## src/rtl/hazard_forward_unit.sv

```systemverilog
// hazard_forward_unit: load-use stall, branch flush and operand
// forwarding control for the 5-stage ARM pipeline.
module hazard_forward_unit #(
  parameter int REG_W = 4,
  parameter int CNT_W = 16
) (
  input  logic             clk,
  input  logic             reset,
  input  logic [REG_W-1:0] id_rn,
  input  logic [REG_W-1:0] id_rm,
  input  logic [REG_W-1:0] id_rd,
  input  logic             id_use_rn,
  input  logic             id_use_rm,
  input  logic             id_use_rd,
  input  logic             id_rf_en,
  input  logic             id_load,
  input  logic             id_branch_taken,
  output logic             pc_le,
  output logic             ifid_le,
  output logic             ifid_flush,
  output logic             cu_mux_s,
  output logic [1:0]       fwd_a,
  output logic [1:0]       fwd_b,
  output logic [1:0]       fwd_c,
  output logic [CNT_W-1:0] stall_cnt
);

  localparam logic [REG_W-1:0] PC_IDX = REG_W'(15);

  logic [REG_W-1:0] r_ex_rd;
  logic [REG_W-1:0] r_mem_rd;
  logic [REG_W-1:0] r_wb_rd;
  logic             r_ex_we;
  logic             r_ex_ld;
  logic             r_mem_we;
  logic             r_wb_we;
  logic [CNT_W-1:0] r_stall_cnt;
  logic             w_stall;

  function automatic logic hit(
    input logic [REG_W-1:0] x,
    input logic             u,
    input logic [REG_W-1:0] rd,
    input logic             we
  );
    return u & we & (x != PC_IDX) & (x == rd);
  endfunction

  // A load sitting in EX has no result yet, so it never selects 01.
  function automatic logic [1:0] fsel(
    input logic [REG_W-1:0] x,
    input logic             u,
    input logic [REG_W-1:0] exrd,
    input logic             exwe,
    input logic             exld,
    input logic [REG_W-1:0] memrd,
    input logic             memwe,
    input logic [REG_W-1:0] wbrd,
    input logic             wbwe
  );
    logic [1:0] s;
    s = 2'b00;
    if (hit(x, u, exrd, exwe) && !exld)
      s = 2'b01;
    else if (hit(x, u, memrd, memwe))
      s = 2'b10;
    else if (hit(x, u, wbrd, wbwe))
      s = 2'b11;
    return s;
  endfunction

  assign w_stall = r_ex_we & r_ex_ld &
    (hit(id_rn, id_use_rn, r_ex_rd, r_ex_we) |
     hit(id_rm, id_use_rm, r_ex_rd, r_ex_we) |
     hit(id_rd, id_use_rd, r_ex_rd, r_ex_we));

  always_comb begin
    pc_le      = 1'b1;
    ifid_le    = 1'b1;
    cu_mux_s   = 1'b0;
    ifid_flush = 1'b0;
    fwd_a      = 2'b00;
    fwd_b      = 2'b00;
    fwd_c      = 2'b00;
    if (reset) begin
      pc_le      = ~w_stall;
      ifid_le    = ~w_stall;
      cu_mux_s   = ~w_stall;
      ifid_flush = id_branch_taken & ~w_stall;
      fwd_a = fsel(id_rn, id_use_rn, r_ex_rd, r_ex_we, r_ex_ld,
                   r_mem_rd, r_mem_we, r_wb_rd, r_wb_we);
      fwd_b = fsel(id_rm, id_use_rm, r_ex_rd, r_ex_we, r_ex_ld,
                   r_mem_rd, r_mem_we, r_wb_rd, r_wb_we);
      fwd_c = fsel(id_rd, id_use_rd, r_ex_rd, r_ex_we, r_ex_ld,
                   r_mem_rd, r_mem_we, r_wb_rd, r_wb_we);
    end
  end

  always_ff @(posedge clk) begin
    if (!reset) begin
      r_ex_rd     <= '0;
      r_ex_we     <= 1'b0;
      r_ex_ld     <= 1'b0;
      r_mem_rd    <= '0;
      r_mem_we    <= 1'b0;
      r_wb_rd     <= '0;
      r_wb_we     <= 1'b0;
      r_stall_cnt <= '0;
    end else begin
      r_wb_rd  <= r_mem_rd;
      r_wb_we  <= r_mem_we;
      r_mem_rd <= r_ex_rd;
      r_mem_we <= r_ex_we;
      r_ex_rd  <= id_rd;
      r_ex_we  <= id_rf_en & ~w_stall;
      r_ex_ld  <= id_load & ~w_stall;
      if (w_stall && r_stall_cnt != '1)
        r_stall_cnt <= r_stall_cnt + CNT_W'(1);
    end
  end

  assign stall_cnt = r_stall_cnt;

endmodule

```

## config.mk

```make
export PLATFORM = ihp-sg13g2
export DESIGN_NAME = hazard_forward_unit
export DESIGN_NICKNAME = d
export VERILOG_FILES = /design/src/rtl/hazard_forward_unit.sv
export SDC_FILE = /design/constraint.sdc
export NUM_CORES = 1
export LEC_CHECK = 0
export BUFFER_PORTS_ARGS = -buffer_cell sg13g2_buf_2
export CAP_MARGIN = 15
export CORE_ASPECT_RATIO = 1.25
export CORE_UTILIZATION = 36
export CTS_CLUSTER_SIZE = 7
export DETAILED_ROUTE_END_ITERATION = 16
export PLACE_DENSITY = 0.68
export SYNTH_ARGS = -nofsm -noshare
export SYNTH_HDL_FRONTEND = slang
export SYNTH_SLANG_ARGS = --single-unit
```

## constraint.sdc

```tcl
create_clock -name clk -period 2 [get_ports clk]
set_clock_uncertainty 0.1 [all_clocks]
set_input_delay 0.2 -clock clk [delete_from_list [all_inputs] [get_ports clk]]
set_output_delay 0.2 -clock clk [all_outputs]
set_load 0.01 [all_outputs]
```

### Word-level counts from Yosys, hierarchy flattened

Cells that the tools add are included.

| storage, ports and cells | value |
|---|---|
| register bits after elaboration | 32 |
| input port bits | 20 |
| output and inout bits | 26 |
| word-level logic and storage cells | 77 |

| operators by class | value |
|---|---|
| add/subtract/negate cells | 1 |
| eq/ne operators | 13 |
| muxes and demuxes | 15 |
| bitwise gates (word level) | 35 |
| reductions and logical operators | 5 |

Operator list:

| cell | count |
|---|---|
| equality test 4 bit | 9 |
| bitwise AND 1 bit | 32 |
| 2-to-1 mux 2 bit | 12 |
| adder 16 x 1 -> 16 bit (second input constant) | 1 |
| != test 16 bit (second input constant) | 1 |
| != test 4 bit (second input constant) | 3 |
| logical AND 1 bit | 4 |
| 2-to-1 mux 1 bit | 3 |
| OR 1 bit | 2 |
| zero test 1 bit | 1 |
| NOT 1 bit | 1 |

### Depth between registers and ports, before layout

| depth | value |
|---|---|
| depth in word-level cells | 9 |
| gate-level depth with buffers | 7 |
| depth with buffers taken out | 6 |

### Worst setup path before layout

No wires, ideal clock.

| path | value |
|---|---|
| path type | register to register |
| start | register r_ex_rd[1] |
| end | register r_stall_cnt[6] (netlist: stall_cnt[6]) |
| data arrival time | 1.340 ns |
| required time | 1.778 ns |
| slack | 0.438 ns |
| cell stages (with the launch flop) | 7 |
| period minus slack after synthesis | 1.562 ns |
| path through | dfrbpq_1 -> xor2_1 -> nor3_2 -> nand4_1 -> a221oi_1 -> and4_1 -> mux2_1 |

| on the way | value |
|---|---|
| word-level cells in the longest chain between the ends | 6 |
| elaborated cells between the ends (all ways) | 10 |
| those cells by class | 3 x eq/ne; 6 x bitwise; 1 x reduce/logical |

Ends and longest elaborated chain:

| element | line | source |
|---|---|---|
| start, declared | 30 | `logic [REG_W-1:0] r_ex_rd;` |
| start signal, assigned | 114 | `r_ex_rd <= id_rd;` |
| equality test 4 bit | 46 | `return u & we & (x != PC_IDX) & (x == rd);` |
| bitwise AND 1 bit | 46 |  |
| OR 1 bit | 73 | `(hit(id_rn, id_use_rn, r_ex_rd, r_ex_we) \|` |
| OR 1 bit (*) | 74 | `hit(id_rm, id_use_rm, r_ex_rd, r_ex_we) \|` |
| bitwise AND 1 bit (*) | 72 | `assign w_stall = r_ex_we & r_ex_ld &` |
| logical AND 1 bit (*) | 117 | `if (w_stall && r_stall_cnt != '1)` |
| end signal, assigned | 118 | `r_stall_cnt <= r_stall_cnt + CNT_W'(1);` |
| end, declared | 37 | `logic [CNT_W-1:0] r_stall_cnt;` |

Every way passes the cells marked *; elsewhere a longest branch is shown, timed or not.
A chain may end at the register's enable or synchronous reset.

### Final worst setup path

| path | value |
|---|---|
| start | register r_ex_rd[1] |
| end | output port ifid_flush |

| on the way | value |
|---|---|
| word-level cells in the longest chain between the ends | 8 |
| elaborated cells between the ends (all ways) | 12 |
| those cells by class | 3 x eq/ne; 1 x mux; 8 x bitwise |

Ends and longest elaborated chain:

| element | line | source |
|---|---|---|
| equality test 4 bit | 46 |  |
| bitwise AND 1 bit | 46 |  |
| OR 1 bit | 73 |  |
| OR 1 bit (*) | 74 |  |
| bitwise AND 1 bit (*) | 72 |  |
| NOT 1 bit (*) | 89 | `ifid_flush = id_branch_taken & ~w_stall;` |
| bitwise AND 1 bit (*) | 89 |  |
| 2-to-1 mux 1 bit (*) | 85 | `if (reset) begin` |
| end, declared | 20 | `output logic ifid_flush,` |

Marks and branches as above.

==> qor.txt <==
first-pass GRT wire length - 10900 um
Metal2 WL - 4000 um
worst r2r src - r_ex_rd[1]$_SDFF_PN0_
Final #Nets - 329
Post-CTS Setup Bufs - 0
switching power - 0.000205 W
#FFs+latches synth - 32
root buf cell - buf_4
Max Cap Viol - 0
Period minus WS final - 1.83 ns
cells on worst reg2reg path - 6
pre-CTS setup slack - 0.255 ns
Starting Density - 0.379
drt drc - 0
post-cts hold buffer count - 0
IO Count - 46
GR Overflow Total - 0
worst-path fanout max - 5
Metal4 wire len - 173 um
min-delay src - id_rf_en
GPL Wtd Cong - 0.531
CTS resizes - 0
Lkg Pwr - 327 nW
Post-DP HPWL - 5650 um
worst skew pair latency - 0.22 ns
slowest CP cell - dfrbpq_1
share of cells above drive strength 1 - 0.182
simple-gate portion of the synthesized area - 0.281
Top Layer Used - Metal4
I/O Buffers - 45
sequential share of the synthesized area - 0.443
logic gate share of total power - 0.070
num rows - 28
Worst-Margin Slew - 0.272 ns
Synth Warn # - 1
mux cell area share after synthesis - 0.0205
total clock sinks - 32
Crit Path Class - flop to output port
Overall Global Routing Usage - 0.0557
Slew HR - 0.892
vias post-DR - 1690
outcome - completed
Worst-path clk slew - 0.04 ns
synthesized area per cell - 16.2 um2
worst setup margin - 0.173 ns
final worst-path cycle share - 0.914
pin count of the biggest net entering global routing - 9
Clock Tree Buf Depth - 2
Die X - 124 um
Critical Path RT - 1.70 ns
Core Box Area - 0.00935 mm2
drt wl/cell - 23.0 um
Ant. Diodes - 0
worst-path cell chain - xor2_1, nor3_1, a22oi_1, a21oi_1, nor2_1, and2_1, buf_2
CP Launch Type - flop
Area growth, synth to finish - 22.6%
Crit. End Element - output port
Max IR drop VDD - 2.85 mV
distinct cell type count after synthesis - 27
Max H-tree Level - 3
Final Slew Violations - 0
final setup fails - 0
routed wl Metal3 - 2890 um
max-fanout violation count - 0
Pwr per Cell Area - 297 mW/mm2
WHS Path Cells - 2
Int Pwr - 0.00108 W
initial DRC count - 98
initial antenna violation count - 0
die area - 0.0180 mm2
crit path launch - r_ex_rd[1]$_SDFF_PN0_
TritonCTS clock tree - done
CP peak stage delay - 0.25 ns
post-route ant nets - 0
vias in the first global route - 1733
fin util - 0.464
Final Hold Fails - 0
total power draw - 0.00129 W
CTS Buf Count - 9
compound-gate portion of the synthesized area - 0.0671
Flop pwr share - 0.690
sw frac - 0.159
Via-to-Cell Ratio - 5.50
die height - 146 um
Synth Instances - 218
TNS Setup - 0 ns
largest family of logic cells by synthesized area - simple AND/OR/NAND/NOR gates
Tapcells - 0
Critical Path AT - 1.53 ns
RSZ-0062 raised after global routing - no
synthesized area - 0.00354 mm2
worst min path class - primary input to flop
1st-pass router iterations - 4
Routed WL - 7060 um
xor/xnor cell area share of the yosys netlist - 0.160
Max Freq - 547 MHz
clock share of power - 0.240
==> routing by layer <==
layer	global-route usage	up-vias
Metal4	0	0
Metal2	0.153	732
Metal3	0.0797	25
Metal1	-	933
Metal5	0	-
==> layout make-up <==
cell class                 instances  area (um2)
multi-input combinational        170        1870
fill                             580        5010
clock buffer                       9         131
tie                               32         232
sequential                        32        1570
timing repair buffer              55         488
inverter                           9        49.0
==> kinds of logic after synthesis <==
group	Yosys count
muxes	4
xor gates and xnor gates	39
other	1
buffers and inverters	15
and+or+nand+nor	102
DFF	32
AOI/OAI and AO/OA	25
==> flip-flops by register name (all words and copies together) (netlist names) <==
signal     flops
r_wb_rd        4
r_mem_rd       4
r_wb_we        1
r_ex_we        1
r_ex_rd        4
r_mem_we       1
stall_cnt     16
r_ex_ld        1
==> power groups by stage <==
stage / Clock, W / Combinational [W] / Sequential (W)
floorplan: 0 / 0.0000550 / 0.000895
CTS: 0.000321 / 0.0000885 / 0.000890
global placement: 0 / 0.0000875 / 0.000899
detailed placement: 0 / 0.0000883 / 0.000899
finish: 0.000310 / 0.0000901 / 0.000890
global route: 0.000351 / 0.000101 / 0.000890
==> Yosys cell counts <==
library cell   n  area (um2)
a21o_1         1        12.7
a21oi_1       12         109
a221oi_1       1        14.5
a22oi_1        1        10.8
and2_1        25         227
and3_1         1        12.7
and4_1         8         116
buf_1          6        43.5
dfrbpq_1      32        1570
inv_1          9        49.0
mux2_1         4        72.6
nand2_1        7        50.8
nand2b_1       1        9.07
nand3_1        3        27.2
nand3b_1       1        12.7
nand4_1       14         152
nor2_1        16         116
nor2b_1        3        27.2
nor3_1        13         118
nor3_2         1        16.3
nor4_1         3        32.7
o21ai_1       10        90.7
or3_1          5        63.5
or4_1          1        14.5
tiehi          1        7.26
xnor2_1       12         174
xor2_1        27         392
==> path summary, 6_finish.rpt <==
| check | endpoint | slack [ns] |
|---|---|---|
| worst max-delay path | ifid_flush | 0.17 |
| worst min-delay path | r_ex_we$_SDFF_PN0_ | 0.03 |
| worst max register to register | stall_cnt[6]$_SDFFE_PN0P_ | 0.33 |
| worst min register to register | r_wb_we$_SDFF_PN0_ | 0.22 |
==> cells in the final DEF, fill, tap and decap left out, types with 3 or more instances in the layout <==
| cell type | instances |
|---|---|
| buf_2 | 45 |
| dfrbpq_1 | 32 |
| tiehi | 32 |
| xor2_1 | 27 |
| and2_1 | 25 |
| nor2_1 | 16 |
| nand4_1 | 14 |
| nor3_1 | 13 |
| xnor2_1 | 12 |
| a21oi_1 | 12 |
| o21ai_1 | 10 |
| buf_4 | 10 |
| inv_1 | 9 |
| buf_1 | 9 |
| and4_1 | 8 |
| nand2_1 | 7 |
| or3_1 | 5 |
| mux2_1 | 4 |
| nor4_1 | 3 |
| nor2b_1 | 3 |
| nand3_1 | 3 |
==> through the flow <==
stage / std cells / instance area (um2) / hold slack [ns]
2_1_floorplan: 249 / 3760 / 0.176
3_3_place_gp: 296 / 4190 / 0.217
3_5_place_dp: 296 / 4190 / 0.222
4_1_cts: 305 / 4320 / 0.0192
5_1_grt: 307 / 4340 / 0.0105
6_report: 307 / 4340 / 0.0276
==> worst max-delay path: cells and delay by family (launching register included) <==
kind                      cells  cell delay, ns
AOI/OAI and AO/OA             2            0.45
and+or+nand+nor               3            0.38
DFF                           1            0.25
xor gates and xnor gates      1            0.14
buffers and inverters         1            0.09
Power figures use the tool's default switching activity.
